==> config.mk <==
export PLATFORM = ihp-sg13g2
export DESIGN_NAME = phy_tx_nlane
export DESIGN_NICKNAME = d
export VERILOG_FILES = /design/src/rtl/phy_pkg.sv /design/src/rtl/phy_ser_lane.sv /design/src/rtl/phy_tx_nlane.sv
export SDC_FILE = /design/constraint.sdc
export NUM_CORES = 1
export LEC_CHECK = 0
export ABC_AREA = 0
export BUFFER_PORTS_ARGS = -buffer_cell sg13g2_buf_4
export CAP_MARGIN = 10
export CORE_MARGIN = 25
export CORE_UTILIZATION = 45
export DETAILED_ROUTE_END_ITERATION = 10
export PLACE_DENSITY = 0.68
export SYNTH_ARGS = -nofsm -noshare
export SYNTH_HDL_FRONTEND = slang
export SYNTH_SLANG_ARGS = --single-unit
==> constraint.sdc <==
create_clock -name clk_8f -period 1.45 [get_ports clk_8f]
set_input_delay 0.0725 -clock clk_8f [delete_from_list [all_inputs] [get_ports clk_8f]]
set_output_delay 0.0725 -clock clk_8f [all_outputs]
set_load 0.05 [all_outputs]
==> src/rtl/phy_pkg.sv <==
// Shared definitions for the N-lane PHY transmitter.
//   COM_SYM_DEF / IDL_SYM_DEF : default 8-bit comma and idle symbols
//   phy_state_e                : link-training state encoding
package phy_pkg;

    localparam logic [7:0] COM_SYM_DEF = 8'hBC;
    localparam logic [7:0] IDL_SYM_DEF = 8'h7C;

    typedef enum logic [1:0] {
        OFF  = 2'd0,
        SYNC = 2'd1,
        DATA = 2'd2
    } phy_state_e;

endpackage

==> src/rtl/phy_ser_lane.sv <==
// One serial lane: a W-bit load/shift register, MSB out first.
//   clk_i   : bit clock
//   clr_i   : synchronous clear (highest priority)
//   load_i  : parallel load of data_i
//   shift_i : shift left by one, zero fill
//   data_i  : word to load
//   ser_o   : serial output (register MSB)
module phy_ser_lane #(
    parameter int unsigned W = 8
) (
    input  logic         clk_i,
    input  logic         clr_i,
    input  logic         load_i,
    input  logic         shift_i,
    input  logic [W-1:0] data_i,
    output logic         ser_o
);

    logic [W-1:0] shreg_q;

    always_ff @(posedge clk_i) begin
        if (clr_i) begin
            shreg_q <= '0;
        end else if (load_i) begin
            shreg_q <= data_i;
        end else if (shift_i) begin
            shreg_q <= {shreg_q[W-2:0], 1'b0};
        end
    end

    assign ser_o = shreg_q[W-1];

endmodule

==> src/rtl/phy_tx_nlane.sv <==
// N-lane PHY transmitter with link training.
// Each enable (or reset release with enable high) sends SYNC_WORDS comma
// words on every lane, then streams data words; a lane with validin low
// in a data slot sends the idle symbol.
//   clk_8f     : bit clock
//   reset      : synchronous, active-high
//   enable     : link enable; low forces the link off
//   validin    : per-lane data valid, sampled with entrada
//   entrada    : lane i word = entrada[i*W +: W]
//   ready      : high in the cycle whose closing edge samples entrada
//   active     : high while in DATA
//   salida_ser : serial bit per lane, MSB first
module phy_tx_nlane
    import phy_pkg::*;
#(
    parameter int unsigned   LANES      = 2,
    parameter int unsigned   W          = 8,
    parameter int unsigned   SYNC_WORDS = 4,
    parameter logic [W-1:0]  COM_SYM    = W'(COM_SYM_DEF),
    parameter logic [W-1:0]  IDL_SYM    = W'(IDL_SYM_DEF)
) (
    input  logic               clk_8f,
    input  logic               reset,
    input  logic               enable,
    input  logic [LANES-1:0]   validin,
    input  logic [LANES*W-1:0] entrada,
    output logic               ready,
    output logic               active,
    output logic [LANES-1:0]   salida_ser
);

    localparam int unsigned CNT_W  = (W > 1) ? $clog2(W) : 1;
    localparam int unsigned WCNT_W = $clog2(SYNC_WORDS + 1);
    localparam logic [CNT_W-1:0]  CNT_LAST  = CNT_W'(W - 1);
    localparam logic [WCNT_W-1:0] WCNT_LAST = WCNT_W'(SYNC_WORDS - 1);

    phy_state_e        state_q, state_d;
    logic [CNT_W-1:0]  cnt_q, cnt_d;
    logic [WCNT_W-1:0] wcnt_q, wcnt_d;

    logic word_end;
    logic sync_last;
    logic lane_clr;
    logic lane_load;
    logic lane_shift;
    logic load_com;

    assign word_end  = (cnt_q == CNT_LAST);
    assign sync_last = (wcnt_q == WCNT_LAST);

    // State register
    always_ff @(posedge clk_8f) begin
        if (reset) begin
            state_q <= OFF;
            cnt_q   <= '0;
            wcnt_q  <= '0;
        end else begin
            state_q <= state_d;
            cnt_q   <= cnt_d;
            wcnt_q  <= wcnt_d;
        end
    end

    // Next state and counters; a falling enable beats a word boundary
    always_comb begin
        state_d = state_q;
        cnt_d   = cnt_q;
        wcnt_d  = wcnt_q;
        case (state_q)
            OFF: begin
                if (enable) begin
                    state_d = SYNC;
                    cnt_d   = '0;
                    wcnt_d  = '0;
                end
            end
            SYNC, DATA: begin
                if (!enable) begin
                    state_d = OFF;
                    cnt_d   = '0;
                    wcnt_d  = '0;
                end else if (word_end) begin
                    cnt_d = '0;
                    if (state_q == SYNC) begin
                        if (sync_last) begin
                            state_d = DATA;
                        end else begin
                            wcnt_d = wcnt_q + WCNT_W'(1);
                        end
                    end
                end else begin
                    cnt_d = cnt_q + CNT_W'(1);
                end
            end
            default: begin
                state_d = OFF;
                cnt_d   = '0;
                wcnt_d  = '0;
            end
        endcase
    end

    // Outputs and lane controls
    always_comb begin
        lane_clr   = reset;
        lane_load  = 1'b0;
        lane_shift = 1'b0;
        load_com   = 1'b0;
        ready      = 1'b0;
        active     = (state_q == DATA);
        if (!reset) begin
            case (state_q)
                OFF: begin
                    if (enable) begin
                        lane_load = 1'b1;
                        load_com  = 1'b1;
                    end
                end
                SYNC, DATA: begin
                    if (!enable) begin
                        lane_clr = 1'b1;
                    end else if (word_end) begin
                        lane_load = 1'b1;
                        load_com  = (state_q == SYNC) && !sync_last;
                        ready     = (state_q == DATA) || sync_last;
                    end else begin
                        lane_shift = 1'b1;
                    end
                end
                default: lane_clr = 1'b1;
            endcase
        end
    end

    for (genvar g = 0; g < LANES; g++) begin : g_lane
        logic [W-1:0] word;

        always_comb begin
            if (load_com) begin
                word = COM_SYM;
            end else if (validin[g]) begin
                word = entrada[g*W +: W];
            end else begin
                word = IDL_SYM;
            end
        end

        phy_ser_lane #(.W(W)) u_lane (
            .clk_i   (clk_8f),
            .clr_i   (lane_clr),
            .load_i  (lane_load),
            .shift_i (lane_shift),
            .data_i  (word),
            .ser_o   (salida_ser[g])
        );
    end

endmodule

# Word-level counts from Yosys, hierarchy flattened
# Index checks and enable logic that the tools add are counted.
[word_totals] reg_bits=24 in_bits=21 out_inout_bits=4 wordCells=67
[classes] add_sub_neg=2 eq_ne=9 mux=43 reduce_logical=8
[op_table] operator="8-bit 2-to-1 mux" count=8
[op_table] operator="3-bit 2-to-1 mux" count=7
[op_table] operator="1-bit 2-to-1 mux" count=17
[op_table] operator="3-bit inequality test (second input constant)" count=4
[op_table] operator="3-bit case mux with 2 select lines" count=2
[op_table] operator="2-bit 2-to-1 mux" count=5
[op_table] operator="4-bit AND reduction" count=2
[op_table] operator="3-bit by 1-bit adder with 3-bit output (second input constant)" count=2
[op_table] operator="1-bit case mux with 2 select lines" count=3
[op_table] operator="2-bit case mux with 2 select lines" count=1
[op_table] operator="3-bit by 2-bit equality test with 1-bit output (second input constant)" count=1
[op_table] operator="3-bit equality test (second input constant)" count=1
[op_table] operator="2-bit by 1-bit equality test with 1-bit output (second input constant)" count=1
[op_table] operator="2-bit equality test (second input constant)" count=1
[op_table] operator="2-bit zero test" count=1
[op_table] operator="2-bit inequality test (second input constant)" count=1
[op_table] operator="2-bit nonzero test" count=1
[op_table] operator="2-bit OR reduction" count=1
[op_table] operator="1-bit logical AND" count=1
[op_table] operator="1-bit zero test" count=1
[op_table] operator="1-bit logical OR" count=1

# Depth between registers and ports, before layout
# Gate-level depths: netlist of the first run.
[depth] ltp_word=9 mapped_depth=7 depth_no_buf=4

# Cells and area by module
# From an unflattened synthesis of the first run, not the netlist that was laid out.
[hier_totals] cells_unflattened=180 hier_area_um2=2852.0
[modules_own_cells] mod="phy_ser_lane" instances=2 cells_each=43 area_each_um2=796.5 seq_area_each_um2=391.9
[modules_own_cells] mod="phy_tx_nlane" instances=1 cells_each=94 area_each_um2=1259.0 seq_area_each_um2=391.9

# Least setup slack after synthesis of the first run
# No wires, ideal clock.
[synth_timing] kind="reg2reg" start="register wcnt_q[0]" end="register g_lane[0].u_lane.shreg_q[1]" setup_time_ns=0.138 arrival_time_ns=0.882 required_ns=1.312 path_slack_ns=0.429 stages_incl_launch_ff=7 path_buffers=2 path_cell_list="dfrbpq_1 > nand3b_1 > o21ai_1 > buf_4 > buf_8 > nand4_1 > a221oi_1"
[synth_between] elab_chain_cells=9
[synth_lines] item="from (decl)" line="phy_tx_nlane.sv:39" source="logic [WCNT_W-1:0] wcnt_q, wcnt_d;"
[synth_lines] item="from (signal assigned)" line="phy_tx_nlane.sv:60" source="wcnt_q <= wcnt_d;"
[synth_lines] item="3-bit by 2-bit equality test with 1-bit output" line="phy_tx_nlane.sv:49" source="assign sync_last = (wcnt_q == WCNT_LAST);"
[synth_lines] item="1-bit zero test" line="phy_tx_nlane.sv:124" source="load_com = (state_q == SYNC) && !sync_last;"
[synth_lines] item="1-bit logical AND" line="phy_tx_nlane.sv:124"
[synth_lines] item="1-bit 2-to-1 mux" line="phy_tx_nlane.sv:122" source="end else if (word_end) begin"
[synth_lines] item="1-bit 2-to-1 mux" line="phy_tx_nlane.sv:120" source="if (!enable) begin"
[synth_lines] item="1-bit case mux with 2 select lines" line="phy_tx_nlane.sv:112" source="case (state_q)"
[synth_lines] item="1-bit 2-to-1 mux" line="phy_tx_nlane.sv:111" source="if (!reset) begin"
[synth_lines] item="8-bit 2-to-1 mux" line="phy_tx_nlane.sv:139" source="if (load_com) begin"
[synth_lines] item="8-bit 2-to-1 mux" line="phy_ser_lane.sv:24" source="end else if (load_i) begin"
[synth_lines] item="to (signal assigned)" line="phy_ser_lane.sv:25" source="shreg_q <= data_i;"
[synth_lines] item="to (signal assigned)" line="phy_ser_lane.sv:27" source="shreg_q <= {shreg_q[W-2:0], 1'b0};"
[synth_lines] item="to (decl)" line="phy_ser_lane.sv:19" source="logic [W-1:0] shreg_q;"
# No other way between the ends.
# A chain may end at the register's enable or synchronous reset.

# Worst setup path after layout of the first run
[layout_timing] start="register state_q[1]" end="output port ready"
[layout_between] elab_chain_cells=6 elab_cells_between_ends=8 cone_classes="eq/ne: 2; mux: 4; reduce/logical: 2"
[layout_lines] item="from (decl)" line="phy_tx_nlane.sv:37" source="phy_state_e state_q, state_d;"
[layout_lines] item="from (signal assigned)" line="phy_tx_nlane.sv:58" source="state_q <= state_d;"
[layout_lines] item="2-bit equality test" line="phy_tx_nlane.sv:112, phy_tx_nlane.sv:125"
[layout_lines] item="1-bit logical OR" line="phy_tx_nlane.sv:125" source="ready = (state_q == DATA) || sync_last;"
[layout_lines] item="1-bit 2-to-1 mux" line="phy_tx_nlane.sv:122"
[layout_lines] item="1-bit 2-to-1 mux" line="phy_tx_nlane.sv:120"
[layout_lines] item="1-bit 2-to-1 mux *" line="phy_tx_nlane.sv:112"
[layout_lines] item="1-bit 2-to-1 mux *" line="phy_tx_nlane.sv:111"
[layout_lines] item="to (decl)" line="phy_tx_nlane.sv:27" source="output logic ready,"
# Mark *: on every way between the ends. The rest lies on a longest branch, timed or not.

==> metrics.yaml, run 1 <==
global_route:
  antenna_found_initial: 0
  grt_pass1_wl_um: 7900
  first_global_vias: 1281
  grt_max_degree: 9
  track_usage_pct: 4.45
  grt_remaining_overflow: 0
synth:
  synthFlopType: "dfrbpq_1"
  synth_area_per_cell_um2: 15.2
  syn_inst: 170
  synth_area_leaders: "dfrbpq_1, nor2_1, a21oi_1"
  synth.top_cell.area_share_pct: 45.4
  syn_area_um2: 2590
  synth_cell_types: 30
  seq_area_frac_synth_pct: 45.4
  ys_ff_latch: 24
  yosysTopAreaCell: "dfrbpq_1"
  synth_warnings: 1
critical_path:
  crit_end: "ready"
  slowest_delay_ns: 0.26
  cp_max_fo: 7
  end_kind: "output port"
  timing.reg2reg.setup_slack_ns: 0.16
  startpoint_type: "flop"
  slowest_stage: "dfrbpq_1"
  startpoint: "state_q[1]"
  r2r_end: "g_lane[0].u_lane.shreg_q[1]"
  arrival_ns: 1.25
  crit_required_ns: 1.38
  worstSetupPathType: "reg2out"
  cpMostUsedCell: "buf_2"
  path_cells: "buf_2, nand2b_1, o21ai_1, buf_2, buf_1, and2_1, buf_4"
  rr_worst_depth: 6
  worstReg2RegStart: "state_q[0]"
final_layout:
  finalNonFillerCells: 227
  register_area_um2: 1180
  num-fill-cells: 314
  diodes: 0
  nets: 250
  area_delta_synth_final_pct: 22.0
  mostFrequentLayoutCells: "buf_4, dfrbpq_1, tiehi, nor2_1, inv_1"
  layout-drive-gt1-share_pct: 16.3
  multi_input_area_um2: 1170
  final_common_cell: "buf_4"
  stdcell_area_um2: 3160
die:
  pin_count: 25
  coreArea_um2: 5410
  die_x_um: 126
  initial_core_util_pct: 47.9
  die_h_um: 126
  die_area_um2: 15800
  row_count: 19
  nWellTaps: 0
detailed_routing:
  wl_per_cell_um: 22.6
  firstDrtPassIters: 4
  drc: 0
  vias: 1329
  dr.first_iter.drc_count: 70
  ant_nets: 0
  vias_per_cell: 5.85
  wl_um: 5120
clocking:
  clkSinkCount: 24
  clock_latency_ns: 0.19
  path_clk_slew_ns: 0.05
  cts_tree: "done"
  cts-root-buf: "buf_4"
  cts_max_path_buffers: 2
  htreeDepth: 2
  hold_buffers: 0
  cts-buffers-inserted: 5
timing:
  min_period_ns: 1.32
  hold_viol: 0
  worst_slew_pin_slew_ns: 0.339
  fin_setup_tns_ns: 0
  skew_ns: 0.00319
  drv_fanout: 0
  rsz0062_at_grt: "no"
  drv_slew: 0
  setup_slack_ns: 0.127
  max_freq_mhz: 756
  worst_hold_slack_ns: 0.0334
  fin_crit_sh_pct: 91.3
  slew_headroom_pct: 86.5
  finalSetupViolations: 0
worst_hold_path:
  hold_path.class: "in2reg"
place:
  port_buffers: 24
  place_ws_ns: 0.203
  dp.cells: 217
  placed_cell_area_um2: 3040
  dpl.hpwl_um: 4060
  gp_congestion: 0.483
job:
  cap_violations: 0
status:
  outcome: "completed"
pwr:
  power.density_nw_per_um2: 420
  ir_drop_mv: 2.30
  leakage_uw: 0.152
[registers in the layout, indices dropped and copies added (netlist names)]
name / count
wcnt_q: 3
state_q: 2
g_lane.u_lane.shreg_q: 16
cnt_q: 3
[power breakdown]
part	internal, uW	switching, uW	total [uW]
sequential	926	10.5	937
clock	127	142	269
combinational	56.5	64.3	121
[area by class of cell]
class                      count  area share (%)
clock buffer                   5            2.30
tie                           24            5.51
timing repair buffer          40            15.0
multi-input combinational    117            37.0
sequential                    24            37.2
inverter                      17            2.93
[metrics by stage]
| step | power, uW | util [%] |
|---|---|---|
| finish | 1330 | 58.4 |
| global route | 1370 | 58.4 |
| CTS | 1330 | 57.6 |
| detailed placement | 1070 | 56.3 |
| global placement | 1070 | 56.3 |
| floorplan | 1020 | - |
[worst max-delay path, delay by kind of cell, from the launching register on]
family,cells,cell delay [ns]
DFF,1,0.26
buffers and inverters,4,0.54
and+or+nand+nor,2,0.20
AOI/OAI and AO/OA,1,0.06
[worst min path at each step]
stage | start | to | slack [ns] | depth (start not counted)
after detailed placement | reset | cnt_q[1] | 0.24 | 2
final | reset | cnt_q[0] | 0.03 | 2
after CTS | reset | cnt_q[0] | 0.03 | 2
after global routing | reset | cnt_q[0] | 0.03 | 2
after global placement | reset | cnt_q[0] | 0.23 | 2
after floorplan | reset | cnt_q[0] | 0.13 | 1
[Yosys cell counts, drive strengths merged, types with 2 or more instances]
cell type	count
a21oi	12
and4	6
inv	17
and3	7
a221oi	6
a22oi	2
nand3	6
nor4	9
buf	11
o21ai	7
nor2b	2
xnor2	2
nand2b	9
nand2	8
nor3	7
and2	2
nand4	4
xor2	2
nor2	24
dfrbpq	24
[layer usage]
layer / wire [um] / vias to the layer above / GRT usage, %
Metal5: 0 / - / 0
Metal4: 215 / 0 / 0
Metal3: 2170 / 41 / 6.74
Metal2: 2740 / 588 / 11.6
Metal1: - / 700 / -
[cell families (layout without fill, tap and decap cells)]
logic type | after synthesis | in the layout | synth area share (%)
compound gates | 28 | 28 | 11.6
xor+xnor | 4 | 4 | 2.24
buf+inv | 28 | 62 | 9.38
flops | 24 | 24 | 45.4
other cells | 1 | 24 | 0.280
simple gates | 85 | 85 | 31.2
[timing repair]
item                       4_1_cts  5_1_grt
setup buffers                    0        5
hold endpoints to repair         0        0
resized for setup                0        2
setup endpoints to repair        0        1
Power figures use the tool's default switching activity.
==> run 2, diff against run 1 <==
--- a/config.mk
+++ b/config.mk
@@ -8,7 +8,7 @@
 export ABC_AREA = 0
 export BUFFER_PORTS_ARGS = -buffer_cell sg13g2_buf_4
 export CAP_MARGIN = 10
-export CORE_MARGIN = 25
+export CORE_ASPECT_RATIO = 0.7
 export CORE_UTILIZATION = 45
 export DETAILED_ROUTE_END_ITERATION = 10
 export PLACE_DENSITY = 0.68
==> run 2 against run 1 <==
Effect of this change: power is essentially flat; largest cell class unchanged; non-clock buffer count grew 4; clock-buffer cell count did not move; critical path depth grew 5; cell area increased by 0.57%; register-to-register slack worse by 0.08 ns; sequential share of layout area decreased by 0.16 points.
==> metrics.yaml, run 2 (same netlist as run 1, synthesis figures left out) <==
status:
  outcome: "completed"
global_route:
  grt_remaining_overflow: 0  # unchanged
  grt.metal4_usage_pct: 0  # unchanged
  busiest_layer: "Metal2"
  grt_max_degree: 9  # unchanged
  antenna_found_initial: 0  # unchanged
  grt_pass1_wl_um: 8090  # +2.4%
  track_usage_pct: 5.97  # +1.5 points
  first_global_vias: 1362  # +6.3%
  grt_util_metal2_pct: 15.2  # +3.6 points
  grtUsagemetal3_pct: 9.49  # +2.7 points
pwr:
  p_comb_share_pct: 9.1  # about the same
  leakage_uw: 0.154  # +1.7%
  clkPwrFrac_pct: 20.3  # about the same
  power.density_nw_per_um2: 418  # -0.50%
  switchingPower_uw: 218  # +0.59%
  swShare_pct: 16.4  # +0.084 points
  seqPwrFrac_pct: 70.6  # about the same
  p_int_uw: 1110  # about the same
  ir_drop_mv: 3.33  # +45%
timing:
  slew_headroom_pct: 86.5  # about the same
  max_freq_mhz: 729  # -3.5%
  setup_slack_ns: 0.0792  # -0.0476 ns
  drv_slew: 0  # unchanged
  fin_setup_tns_ns: 0  # unchanged
  fin_crit_sh_pct: 94.5  # +3.3 points
  hold_viol: 0  # unchanged
  drv_fanout: 0  # unchanged
  worst_slew_pin_slew_ns: 0.340  # +0.000931 ns
  finalSetupViolations: 0  # unchanged
  skew_ns: 0.00318  # -0.0000125 ns
  min_period_ns: 1.37  # +0.0476 ns
  worst_hold_slack_ns: 0.0372  # +0.00382 ns
detailed_routing:
  firstDrtPassIters: 4  # unchanged
  vias: 1332  # +0.23%
  wl_per_cell_um: 22.5  # -0.35%
  vias_per_cell: 5.77  # -1.5%
  ant_nets: 0  # unchanged
  wl_um: 5200  # +1.4%
  dr.first_iter.drc_count: 129  # +84%
  drc: 0  # unchanged
critical_path:
  path_cells: "nand3b_1, buf_1, buf_1, buf_1, buf_1, buf_1, buf_1, buf_1, buf_1, a21oi_1, nor3_1, nor3_1"
  startpoint_type: "flop"
  slowest_stage: "dfrbpq_1"
  worstSetupPathType: "reg2reg"
  end_kind: "flop"
  cp_max_fo: 5  # -2
  crit_required_ns: 1.51  # +0.13 ns
  slowest_delay_ns: 0.22  # -0.04 ns
  cpMostUsedCell: "buf_1"
  arrival_ns: 1.43  # +0.18 ns
final_layout:
  final_common_cell: "buf_4"
  nets: 254  # +1.6%
  reg_top3: "g_lane.u_lane.shreg_q x16, cnt_q x3, wcnt_q x3"
  mostFrequentLayoutCells: "buf_4, tiehi, nor2_1, dfrbpq_1, buf_1"
  stdcell_area_um2: 3180  # +0.57%
  num-fill-cells: 324  # +3.2%
  utilization_pct: 58.2  # -0.15 points
  area_delta_synth_final_pct: 22.7
  layout-drive-gt1-share_pct: 15.6  # -0.72 points
  diodes: 0  # unchanged
  regMostFlops: "g_lane.u_lane.shreg_q"
  largest_reg_flops: 16  # unchanged
clocking:
  cts_max_path_buffers: 2  # unchanged
  cts-root-buf: "buf_4"
  clkSinkCount: 24  # unchanged
  path_clk_slew_ns: 0.04  # about the same
  htreeDepth: 2  # unchanged
  hold_buffers: 0  # unchanged
  clock_latency_ns: 0.19  # about the same
  cts_tree: "done"
  cts-buffers-inserted: 5  # unchanged
place:
  dpl.hpwl_um: 3980  # -2.1%
  placed_cell_area_um2: 3040  # unchanged
  port_buffers: 24  # unchanged
  gp_congestion: 0.473  # -2.1%
  place_ws_ns: 0.283  # +0.0794 ns
die:
  nWellTaps: 0  # unchanged
  die_h_um: 98.5  # -22%
  coreArea_um2: 5460  # +0.84%
  die_x_um: 126  # -0.15%
  row_count: 16  # -3
  die_area_um2: 12400  # -22%
  initial_core_util_pct: 47.5  # -0.40 points
  pin_count: 25  # unchanged
worst_hold_path:
  hold_path.class: "in2reg"
job:
  cap_violations: 0  # unchanged
==> run 2: repair_timing <==
item                                    in CTS  in global routing
endpoints found under the setup margin       0                  1
setup buffers                                0                  8
gates resized for setup                      0                  2
==> run 2: path summary, 6_finish.rpt <==
path | start | end | slack [ns] | cells past startpoint
max | wcnt_q[0] | wcnt_q[0] | 0.08 | 12
min | reset | cnt_q[0] | 0.04 | 2
max reg2reg | wcnt_q[0] | wcnt_q[0] | 0.08 | 12
min reg2reg | g_lane[1].u_lane.shreg_q[0] | g_lane[1].u_lane.shreg_q[0] | 0.30 | 2
==> run 2: worst max-delay path: cells and delay by family, from the launching register on <==
family	cells	cell delay, ns
flops	1	0.22
compound gates	1	0.07
buf+inv	8	0.59
simple gates	3	0.35
==> run 2: power groups by stage <==
stage          Combinational, uW  Sequential (uW)  Clock, uW
2_1_floorplan               73.7              944          0
3_3_place_gp                 117              949          0
3_5_place_dp                 118              949          0
4_1_cts                      119              937        283
5_1_grt                      134              939        305
6_report                     120              938        270
==> run 2: per-layer routing <==
layer / routed length, um / up-vias
Metal1: - / 707
Metal2: 2710 / 580
Metal3: 2310 / 45
Metal4: 179 / 0
Metal5: 0 / -
==> run 2: layout make-up <==
cell class              count  area (um^2)  area share (%)
repair buffers             44          497            15.6
clock buffers               5         72.6            2.28
inverters                  17         92.5            2.91
tie cells                  24          174            5.48
flip-flops and latches     24         1180            37.0
multi-input cells         117         1160            36.6
==> run 2: metrics by stage <==
stage	std cells	total power (uW)
6_report	231	1330
5_1_grt	231	1380
4_1_cts	223	1340
3_5_place_dp	218	1070
3_3_place_gp	218	1070
2_1_floorplan	193	1020
